===== src/rtl/io_read_arbiter.sv =====
// Round-robin arbiter that funnels several word sources into one Octavo I/O read
// port through a single-entry buffer, one word per cycle when the CPU keeps reading.
//   state | meaning
//   EMPTY | no word held, io_read_EF low
//   FULL  | word held for the CPU, io_read_EF high
module io_read_arbiter #(
  parameter int WORD_WIDTH      = 36,
  parameter int REQUESTER_COUNT = 4,
  parameter int REQUESTER_WIDTH = 2
) (
  input  logic                                  clock,
  input  logic                                  reset_n,
  input  logic [REQUESTER_COUNT-1:0]            req_valid,
  input  logic [REQUESTER_COUNT*WORD_WIDTH-1:0] req_data,
  output logic [REQUESTER_COUNT-1:0]            req_ready,
  output logic                                  io_read_EF,
  output logic [WORD_WIDTH-1:0]                 io_read_data,
  input  logic                                  io_rden,
  output logic [REQUESTER_WIDTH-1:0]            grant_id,
  output logic                                  underflow
);

  typedef enum logic {EMPTY = 1'b0, FULL = 1'b1} state_t;

  localparam logic [REQUESTER_WIDTH-1:0] LAST_ID = REQUESTER_WIDTH'(REQUESTER_COUNT - 1);

  state_t                     state, state_next;
  logic [REQUESTER_WIDTH-1:0] last_grant;
  logic [REQUESTER_WIDTH-1:0] winner;
  logic [REQUESTER_WIDTH-1:0] search_id;
  logic [WORD_WIDTH-1:0]      winner_word;
  logic                       found;
  logic                       accept;

  // Walk one lap starting just after last_grant, wrapping at LAST_ID for any count.
  always_comb begin
    winner    = '0;
    found     = 1'b0;
    search_id = last_grant;
    for (int i = 0; i < REQUESTER_COUNT; i++) begin
      search_id = (search_id == LAST_ID) ? '0 : search_id + 1'b1;
      if (!found && req_valid[search_id]) begin
        found  = 1'b1;
        winner = search_id;
      end
    end
  end

  always_comb begin
    winner_word = '0;
    for (int i = 0; i < REQUESTER_COUNT; i++) begin
      if (winner == REQUESTER_WIDTH'(i)) winner_word = req_data[i*WORD_WIDTH +: WORD_WIDTH];
    end
  end

  always_comb begin
    state_next = state;
    req_ready  = '0;
    accept     = ((state == EMPTY) || io_rden) && found;
    case (state)
      EMPTY: if (accept) state_next = FULL;
      FULL:  if (io_rden && !accept) state_next = EMPTY;
    endcase
    if (accept && reset_n) req_ready = REQUESTER_COUNT'(1) << winner;
  end

  always_ff @(posedge clock) begin
    if (!reset_n) state <= EMPTY;
    else          state <= state_next;
  end

  always_ff @(posedge clock) begin
    if (!reset_n) begin
      io_read_data <= '0;
      grant_id     <= '0;
      last_grant   <= LAST_ID;
      underflow    <= 1'b0;
    end else begin
      if (accept) begin
        io_read_data <= winner_word;
        grant_id     <= winner;
        last_grant   <= winner;
      end
      if (io_rden && (state == EMPTY)) underflow <= 1'b1;
    end
  end

  assign io_read_EF = (state == FULL);

endmodule


===== config.mk =====
export PLATFORM = ihp-sg13g2
export DESIGN_NAME = io_read_arbiter
export DESIGN_NICKNAME = d
export VERILOG_FILES = /design/src/rtl/io_read_arbiter.sv
export SDC_FILE = /design/constraint.sdc
export NUM_CORES = 1
export LEC_CHECK = 0
export BUFFER_PORTS_ARGS = -buffer_cell sg13g2_buf_4
export CAP_MARGIN = 20
export CORE_MARGIN = 18
export CORE_UTILIZATION = 35
export DETAILED_ROUTE_END_ITERATION = 10
export PLACE_DENSITY = 0.67
export SYNTH_ARGS = -nofsm -noshare
export SYNTH_HDL_FRONTEND = slang
export SYNTH_SLANG_ARGS = --single-unit

===== constraint.sdc =====
create_clock -name clock -period 1.1 [get_ports clock]
set_input_delay 0.11 -clock clock [delete_from_list [all_inputs] [get_ports clock]]
set_output_delay 0.11 -clock clock [all_outputs]
set_load 0.05 [all_outputs]

### Word level (Yosys, flattened, before mapping)

Cells that the tools add are included.
W data, S select, Z words.

* mux-type cells: 28
* $add $sub $neg: 4
* eq/ne operators: 7
* reductions and logical operators: 13
* shifts and indexed selects: 1
* $lt $le $gt $ge: 4
* bitwise operators: 1

Operators with widths (count)
* $mux W36: 4
* $mux W2: 8
* $eq A2 B2 Y1 const B: 6
* $lt A2 B3 Y1 const B: 4
* $mux W1: 10
* $add A2 B1 Y2 const B: 4
* $bmux W1 S2: 4
* $logic_and A1 B1 Y1: 7
* $logic_not A1 Y1: 4
* $mux W4: 1
* $shl A1 B2 Y4 const A: 1
* $eq A2 B1 Y1 const B: 1
* $logic_not A2 Y1: 1
* $pmux W1 S2: 1
* $logic_or A1 B1 Y1: 1
* $not A1 Y1: 1

* register bits after elaboration: 42
* output and inout port bits: 44

### Longest topological paths before layout

Gate-level depths: netlist of the first run.

* depth after elaboration: 19
* depth in mapped cells: 9
* gate-level depth less buffers: 5

### Least setup slack after synthesis of the first run

No wires, ideal clock.

* kind: flip-flop to output port
* start point: reg state (netlist: io_read_EF)
* end point: out req_ready[1]
* stages on the path, launching flop included: 7
* path slack: -0.263 ns
* arrival time: 1.253 ns
* cell sequence: dfrbpq_1 > nand2b_1 > and2_1 > buf_2 > buf_2 > nand2_1 > nor3_1

* word-level cells in the longest chain between the ends: 5

RTL lines
* from (decl): line 27 `state_t state, state_next;`
* from (signal assigned): line 69 `else state <= state_next;`
* $not A1 Y1
* $logic_or A1 B1 Y1: line 59 `accept = ((state == EMPTY) || io_rden) && found;`
* $logic_and A1 B1 Y1: line 59
* $logic_and A1 B1 Y1: line 64 `if (accept && reset_n) req_ready = REQUESTER_COUNT'(1) << winner;`
* $mux W4: line 64
* to (decl): line 15 `output logic [REQUESTER_COUNT-1:0] req_ready,`

Every way passes these cells.

### Worst setup path in the final report of the first run

* start point: reg last_grant[0]
* end point: reg io_read_data[15]

* word-level cells in the longest chain between the ends: 19
* elaborated cells on any way between the ends: 43

RTL lines
* from (decl): line 28 `logic [REQUESTER_WIDTH-1:0] last_grant;`
* from (signal assigned): line 82 `last_grant <= winner;`
* $add A2 B1 Y2 or $eq A2 B2 Y1 (tied branches): line 41 `search_id = (search_id == LAST_ID) ? '0 : search_id + 1'b1;`
* $mux W2 (*): line 41
* parallel branches: the longest is 17 deep, another holds $add A2 B1 Y2
* to (signal assigned): line 80 `io_read_data <= winner_word;`
* to (decl): line 17 `output logic [WORD_WIDTH-1:0] io_read_data,`

Mark *: on every way between the ends. The select of a mux whose other input is x is not followed.
A chain may end at the register's enable or synchronous reset.

==> results.toml, run 1 <==
[run_status]
status = "finished with violations"
violations = "negative setup slack"

[cells_and_area]
register_area_um2 = 2063
final-instance-count-excl-fill = 847
multi_input_area_um2 = 3244
fin_util_pct = 56.84
final_area_um2 = 10690
diodes = 0
drive_above_1_share_pct = 33.88
synthToLayoutAreaGrowth_pct = 59.10
final_nets = 994
fillers = 1080

[timing]
slew_headroom_pct = 91.03
final-setup-viol-count = 42
fmax_ghz = 0.7894
hold_viol = 0
slew_violations = 0
period_minus_slack_ns = 1.267
skew_ns = 0.005237
worstMarginPinSlew_ns = 0.2248
fin_crit_sh_pct = 115.2
rsz0062_at_grt = "yes"
worst_hold_slack_ns = 0.04643
drv_fanout = 0
fin_ws_ns = -0.1667

[synthesis]
synth_comb_area_leader = "compound AO/OA/AOI/OAI gates"
yosys-mux-area-fraction_pct = 0
synth_area_per_cell_um2 = 12.47
synth-simple-area-share_pct = 18.82
synth-xor-area-share_pct = 0
yosysUniqueCellTypes = 26
synth_area_um2 = 6721
ys_seq_area_share_pct = 30.62
yosysWarnings = 1
synth_compound_area_share_pct = 28.66
postSynthCellCount = 539
synth_seq_cells = 42

[global_routing]
first_global_vias = 4577
grt_overflow_total = 0
grt_max_degree = 9
antenna_found_initial = 0
grt_pass1_wl_um = 32310
grt_usage_pct = 9.397

[clock_tree]
clock_latency_ns = 0.24
path_clk_slew_ns = 0.05
cts_buffers = 9
postCtsHoldBufs = 0
root_buffer = "buf_4"
clk_path_buf_depth = 2
htree_levels = 3
cts_tree = "built"
cts.sinks = 42

[floorplanning]
coreArea_um2 = 18810
start_util_pct = 35.73
die_h_um = 174.6
pin_count = 195
die_area_um2 = 30470
die_width_um = 174.6
taps = 0
num_rows = 36

[place]
finalWeightedCongestion = 0.5757
placedCellCount = 816
detailed_place_hpwl_um = 17710
postPlaceCellArea_um2 = 10140
port_buffers = 194

[power]
peakVddDrop_mv = 9.401
p_leak_nw = 598.8
fin_total_pwr_mw = 5.267
p_per_area_nw_per_um2 = 492.6

[setup_path]
crit_chain = "buf_1, and2_1, a221oi_1, buf_2, buf_8, o21ai_1, o21ai_1, o21ai_1"
slowest_delay_ns = 0.22
reg2reg_slack_ns = -0.17
critPathMaxFanout = 8
cp.required_ns = 1.23
crit_path_frequent_cell = "o21ai_1"
cp-startpoint = "last_grant[0]"
end_kind = "register"
slowest_stage = "dfrbpq_2"
critical_path_class = "register to register"
r2r-start = "last_grant[0]"
startpoint_type = "register"
crit_arrival_ns = 1.39

[hold_path]
min_path_type = "primary input to register"
min_from = "reset_n"

[routing]
antenna_left = 0
dr.first_iter.drc_count = 220
wire_per_inst_um = 24.90
via_count = 4396
drc = 0
drt-total-wl_um = 21090
viasPerCell = 5.190
first_pass_iters = 4

[flow_run]
drv_cap = 0
cell type report:
type                       instances  share of cell area, %
tie                               42                  2.851
multi-input combinational        340                  30.34
clock inverter                     6                 0.3054
clock buffer                       9                  1.222
inverter                         108                  5.549
timing repair buffer             300                  40.44
sequential                        42                  19.29
power by group:
part / internal (mW) / switching [mW]
Combinational: 1.08 / 1.09
Clock: 0.318 / 0.397
Sequential: 2.31 / 0.0773
Total: 3.71 / 1.56
worst max-delay path, delay by kind of cell (launching register included):
family          cells  cell delay (ns)
compound gates      4             0.45
buf+inv             3             0.39
flops               1             0.22
simple gates        1             0.08
final timing paths:
path         depth (start not counted)          endpoint
max                                  8  io_read_data[15]
min                                  3        io_read_EF
min reg2reg                          2         underflow
max reg2reg                          8  io_read_data[15]
placed cells by master, fill, tap and decap left out, types with 3 or more instances in the layout:
cell type,instances
a21o_1,10
a21oi_1,38
a221oi_1,4
a22oi_1,35
and2_1,39
buf_1,40
buf_2,22
buf_4,210
buf_8,35
dfrbpq_1,39
dfrbpq_2,3
inv_1,113
nand2_1,12
nand2b_1,30
nor2_1,7
nor2b_1,3
nor3_1,35
nor3_2,4
o21ai_1,110
tiehi,42
sequential cells by signal, summed over array words and instances (netlist names):
signal	flops
grant_id	2
io_read_EF	1
io_read_data	36
last_grant	2
underflow	1
through the flow:
stage	setup slack (ns)	TNS, ns
3_3_place_gp	-0.09914	-1.239
3_5_place_dp	-0.1223	-2.851
5_1_grt	-0.2323	-7.513
6_report	-0.1667	-4.885
4_1_cts	-0.1282	-3.836
2_1_floorplan	0.01790	0
cells by family (layout without fill, tap and decap cells):
logic type / after synthesis / in the layout
buffers and inverters: 156 / 423
DFF: 42 / 42
AOI/OAI and AO/OA: 199 / 199
other: 1 / 42
and+or+nand+nor: 141 / 141
cells in the mapped netlist (all sizes together):
cell / instances / area (um2)
o21ai: 110 / 997.9
inv: 108 / 587.9
buf: 48 / 876.4
dfrbpq: 42 / 2058
a21oi: 40 / 362.9
and2: 40 / 362.9
nor3: 39 / 353.8
a22oi: 35 / 379.7
nand2b: 30 / 272.2
nand2: 13 / 94.35
a21o: 10 / 127.0
nor2: 9 / 68.95
nor2b: 5 / 48.99
a221oi: 4 / 58.06
and3: 1 / 12.70
and4: 1 / 14.52
nand3: 1 / 9.072
or2: 1 / 10.89
or4: 1 / 16.33
tiehi: 1 / 7.258
repair_timing:
item | CTS | global route
resized for setup | 24 | 12
setup endpoints to repair | 40 | 43
pin swaps | 15 | 14
setup buffers | 20 | 2
layer usage:
layer / vias up / routed length, um / GRT usage, %
Metal3: 131 / 9324 / 14.68
Metal2: 1896 / 10940 / 23.43
Metal5: - / 0 / 0
Metal4: 0 / 823 / 0.5950
Metal1: 2369 / - / -
(Power assumes the default switching activity.)
==> run 2: changes to the inputs <==
- CELL_PAD_IN_SITES_DETAIL_PLACEMENT: default -> 0
- CELL_PAD_IN_SITES_GLOBAL_PLACEMENT: default -> 1
- CORE_UTILIZATION: 35 -> 32
- PLACE_DENSITY: 0.67 -> 0.81
- clock period: 1.1 -> 1.06 ns (I/O delays scaled with it)
==> results.toml, run 2 (synthesized netlist as in run 1, its figures left out) <==
[run_status]
status = "finished with violations"
violations = "negative setup slack"

[setup_path]
critPathMaxFanout = 4
slowest_stage = "dfrbpq_2"
crit_arrival_ns = 1.14
crit_path_frequent_cell = "buf_8"
reg2reg_depth = 9
slowest_delay_ns = 0.20
startpoint_type = "register"
end_kind = "primary output"
cp.required_ns = 0.95
critical_path_class = "register to primary output"
crit_chain = "buf_8, a21o_1, a221oi_1, buf_2, and3_1, buf_8"

[cells_and_area]
final_common_cell = "buf_4"
top_regs = "io_read_data (36), grant_id (2), last_grant (2)"
diodes = 0
layout_common_cells = "buf_4, inv_1, o21ai_1"
synthToLayoutAreaGrowth_pct = 64.85
final_nets = 1006
final-instance-count-excl-fill = 859
drive_above_1_share_pct = 34.46
fillers = 1224
top_register = "io_read_data"
register_area_um2 = 2063
multi_input_area_um2 = 3231
largest_reg_flops = 36
fin_util_pct = 53.38

[place]
placedCellCount = 820
place_worst_setup_slack_ns = -0.1661
detailed_place_hpwl_um = 18270
finalWeightedCongestion = 0.5719
port_buffers = 194

[global_routing]
grt_max_degree = 9
first_global_vias = 4740
antenna_found_initial = 0
grt_overflow_total = 0
grt_usage_pct = 8.973
grt_pass1_wl_um = 33240

[timing]
period_minus_slack_ns = 1.241
fin_crit_sh_pct = 117.1
skew_ns = 0.002648
rsz0062_at_grt = "yes"
worstMarginPinSlew_ns = 0.2123
slew_violations = 0
final-setup-viol-count = 43
drv_fanout = 0
hold_viol = 0
fin_ws_ns = -0.1813
fmax_ghz = 0.8056
slew_headroom_pct = 91.53

[hold_path]
min_path_cells = 3
min_path_type = "primary input to register"

[clock_tree]
root_buffer = "buf_8"
cts_buffers = 9
clk_path_buf_depth = 2
cts.sinks = 42
clock_latency_ns = 0.17
htree_levels = 3
cts_tree = "built"
path_clk_slew_ns = 0.03

[power]
p_leak_nw = 705.8
peakVddDrop_mv = 7.405
p_per_area_nw_per_um2 = 540.9

[floorplanning]
coreArea_um2 = 20750
die_area_um2 = 32730
taps = 0
num_rows = 38
die_h_um = 180.9
pin_count = 195
die_width_um = 180.9
start_util_pct = 32.38

[routing]
antenna_left = 0
drt-total-wl_um = 22070
first_pass_iters = 4
via_count = 4555
wire_per_inst_um = 25.69
drc = 0
viasPerCell = 5.303
dr.first_iter.drc_count = 202

[flow_run]
drv_cap = 0
==> run 2: cell count changes in the layout (fill, tap and decap cells not counted), moves of 2 or more <==
| cell | delta |
|---|---|
| nor3_1 | +2 |
| buf_16 | +4 |
| nor2_2 | +2 |
| a21oi_1 | +2 |
| nor3_2 | -2 |
| buf_8 | +15 |
| a21oi_2 | -2 |
| nor2_1 | -2 |
| buf_4 | -12 |
| buf_2 | +4 |
==> run 2: what timing repair did <==
action,in CTS,in global routing
pin swaps,21,19
gates resized for setup,37,23
hold buffers,0,0
setup buffers,22,7
setup endpoints to repair,41,43
==> run 2: per-layer routing <==
layer / share of wire [%] / wire length (um) / global-route usage (%) / up-vias
Metal1: - / - / - / 2391
Metal2: 53 / 11640 / 23.17 / 2019
Metal3: 43 / 9498 / 13.76 / 145
Metal4: 4.2 / 933 / 0.09573 / 0
Metal5: 0 / 0 / 0 / -
==> run 2: per-stage QoR <==
stage	power, mW	setup TNS [ns]	hold slack [ns]	instance area, um2
2_1_floorplan	3.739	0	0.2256	7047
3_3_place_gp	4.599	-2.974	0.2785	10210
3_5_place_dp	4.627	-4.285	0.2820	10210
4_1_cts	5.901	-3.989	0.09038	10870
5_1_grt	6.261	-8.340	0.09807	11080
6_report	5.992	-4.972	0.1074	11080
==> run 2: report_power, final <==
part	switching, mW	total, mW	internal (mW)
Clock	0.459	1.10	0.641
Sequential	0.0780	2.48	2.40
Combinational	1.17	2.41	1.24
==> run 2: layout make-up <==
| cell class | instances | share of cell area, % |
|---|---|---|
| Clock buffer | 9 | 1.916 |
| Clock inverter | 6 | 0.2948 |
| Inverter | 108 | 5.306 |
| Multi-Input combinational cell | 340 | 29.17 |
| Sequential cell | 42 | 18.62 |
| Tie cell | 42 | 2.751 |
| Timing Repair Buffer | 312 | 41.94 |
==> run 2: final timing paths <==
path / startpoint / end / slack (ns)
max reg2reg: last_grant[0] / io_read_data[20] / -0.14
min reg2reg: underflow / underflow / 0.30
max: last_grant[1] / req_ready[2] / -0.18
min: reset_n / io_read_EF / 0.11
==> run 2: critical path, delay by kind of cell, from the launching register on <==
kind	cells	cell delay [ns]
buffers and inverters	3	0.32
DFF	1	0.20
AOI/OAI and AO/OA	2	0.30
and+or+nand+nor	1	0.13
==> run 3: changes to the inputs <==
- ABC_AREA: default -> 1
- CORE_UTILIZATION: 32 -> 34
- PLACE_DENSITY: 0.81 -> 0.86
- clock period: 1.06 -> 1.25 ns (I/O delays scaled with it)
==> results.toml, run 3 <==
[place]
detailed_place_hpwl_um = 17470
port_buffers = 194
finalWeightedCongestion = 0.5934

[synthesis]
yosys_most_used_dff = "dfrbpq_1"
yosysUniqueCellTypes = 25
yosysWarnings = 1
synth-simple-area-share_pct = 44.24
yosys.area.top_type_share_pct = 34.48
postSynthCellCount = 492
yosys-mux-area-fraction_pct = 0
synth_area_um2 = 5968
synth_area_per_cell_um2 = 12.13
synth_compound_area_share_pct = 10.03
yosys.area.top_type = "dfrbpq_1"
synth-xor-area-share_pct = 0.4865
synth_most_common_cell = "nand3_1"
synth_seq_cells = 42
yosys-top-cells-area = "dfrbpq_1, nand3_1, nand2_1, nor2b_1, a21oi_1"
netlist_top_cells_count = "nand3_1, nand2_1, nor2b_1"
ys_seq_area_share_pct = 34.48
synth_comb_area_leader = "simple AND/OR/NAND/NOR gates"

[global_routing]
first_global_vias = 4519
grt_pass1_wl_um = 31770
grt_overflow_total = 0
antenna_found_initial = 0
grt_max_degree = 9
grt_usage_pct = 9.895

[cells_and_area]
largest_reg_flops = 36
final_nets = 962
synthToLayoutAreaGrowth_pct = 85.13
top_regs = "io_read_data (36), grant_id (2), last_grant (2)"
layout_common_cells = "buf_4, nand3_1, nand2_2"
final_common_cell = "buf_4"
top_register = "io_read_data"
diodes = 0
drive_above_1_share_pct = 44.66
fin_util_pct = 65.12

[setup_path]
crit_path_frequent_cell = "nand2_2"
slowest_stage = "dfrbpq_2"
r2r_end = "io_read_data[18]"
r2r-start = "last_grant[0]"
cp.required_ns = 1.12
reg2reg_slack_ns = -0.39
end_kind = "primary output"
critPathMaxFanout = 6
critical_path_class = "register to primary output"
reg2reg_depth = 18
startpoint_type = "register"
crit_chain = "buf_8, buf_1, nor2_1, nor2_1, nand2_2, nand3_1, nand2_2, nand2_2, nand2_2, buf_8, nor2_2, inv_4, nor3_2, buf_8"
crit_arrival_ns = 1.55
slowest_delay_ns = 0.26

[clock_tree]
clock_latency_ns = 0.23
cts_buffers = 9
htree_levels = 3
postCtsHoldBufs = 0
path_clk_slew_ns = 0.05
clk_path_buf_depth = 2
cts.sinks = 42
root_buffer = "buf_4"
cts_tree = "built"

[timing]
skew_ns = 0.005573
drv_fanout = 0
hold_viol = 0
final-setup-viol-count = 44
period_minus_slack_ns = 1.671
fin_ws_ns = -0.4208
slew_violations = 0
rsz0062_at_grt = "yes"
fin_crit_sh_pct = 133.7
slew_headroom_pct = 92.35
fmax_ghz = 0.5985
worstMarginPinSlew_ns = 0.1918

[hold_path]
min_path_type = "primary input to register"
hold_end = "io_read_data[15]"
min_from = "reset_n"
min_path_cells = 3

[floorplanning]
die_width_um = 168.5
coreArea_um2 = 16960
taps = 0
die_area_um2 = 28390
die_h_um = 168.5
pin_count = 195
start_util_pct = 35.18
num_rows = 34

[routing]
dr.first_iter.drc_count = 139
drt-total-wl_um = 20870
routed-wl-metal4_um = 387
via_count = 4199
metal3_length_um = 9442
first_pass_iters = 4
metal2_length_um = 11040
wire_per_inst_um = 25.61
viasPerCell = 5.152
antenna_left = 0
drc = 0

[run_status]
status = "finished with violations"
violations = "negative setup slack"

[flow_run]
drv_cap = 0
-- run 3: cell types whose count changed after synthesis, moves of 6 or more --
cell,before,now
nand3_1,1,112
o21ai_1,110,24
inv_1,108,25
nand2_1,13,91
nor2b_1,4,50
and2_1,40,0
a22oi_1,35,0
nand2b_1,30,2
nor2_1,8,33
nor3_1,39,15
buf_8,16,4
a21o_1,10,0
buf_4,7,13
-- run 3: layer usage --
metal / part of all wire [%] / track usage [%] / vias to the layer above
Metal3: 45 / 15.55 / 74
Metal2: 53 / 24.96 / 1862
Metal4: 1.9 / 0.1933 / 0
Metal1: - / - / 2263
Metal5: 0 / 0 / -
-- run 3: worst max-delay path: cells and delay by family, from the launching register on --
family	cells	cell delay [ns]
and+or+nand+nor	9	0.61
buffers and inverters	5	0.44
DFF	1	0.26
-- run 3: stage by stage --
step           std cells  hold slack [ns]  TNS (ns)  instance area, um2  setup WS, ns
6_report             815          0.06275    -13.90               11050       -0.4208
5_1_grt              815          0.05322    -18.55               11050       -0.5182
4_1_cts              809          0.04991    -11.91               10610       -0.3837
3_5_place_dp         781           0.2954    -13.34                9821       -0.4046
3_3_place_gp         780           0.2854    -10.92                9814       -0.3144
2_1_floorplan        533           0.2350    -1.289                6452       -0.1708
-- run 3: worst max path at each step --
stage / from / end
5_1_grt: last_grant[0] / req_ready[1]
2_1_floorplan: last_grant[0] / req_ready[2]
6_report: last_grant[0] / req_ready[0]
3_3_place_gp: last_grant[0] / io_read_data[12]
4_1_cts: last_grant[0] / req_ready[2]
3_5_place_dp: last_grant[0] / io_read_data[18]
-- run 3: area by class of cell --
class,count,area [um2]
inverters,27,166.9
clock inverters,6,32.66
fillers,885,5917
flip-flops and latches,42,2059
repair buffers,308,4734
clock buffers,9,130.6
multi-input cells,381,3620
tie cells,42,304.8
-- run 3: logic make-up after synthesis --
group,count (synthesis)
compound gates,66
xor+xnor,2
buf+inv,68
flops,42
other cells,1
simple gates,313
-- run 3: repair_timing --
action	4_1_cts	5_1_grt
resized for setup	87	41
setup endpoints to repair	44	44
setup buffers	18	8
pin swaps	34	27
Power of run 3 is left out: the tool's default activity adds up to more than one toggle a clock period on the data nets, which glitch-free logic cannot reach.
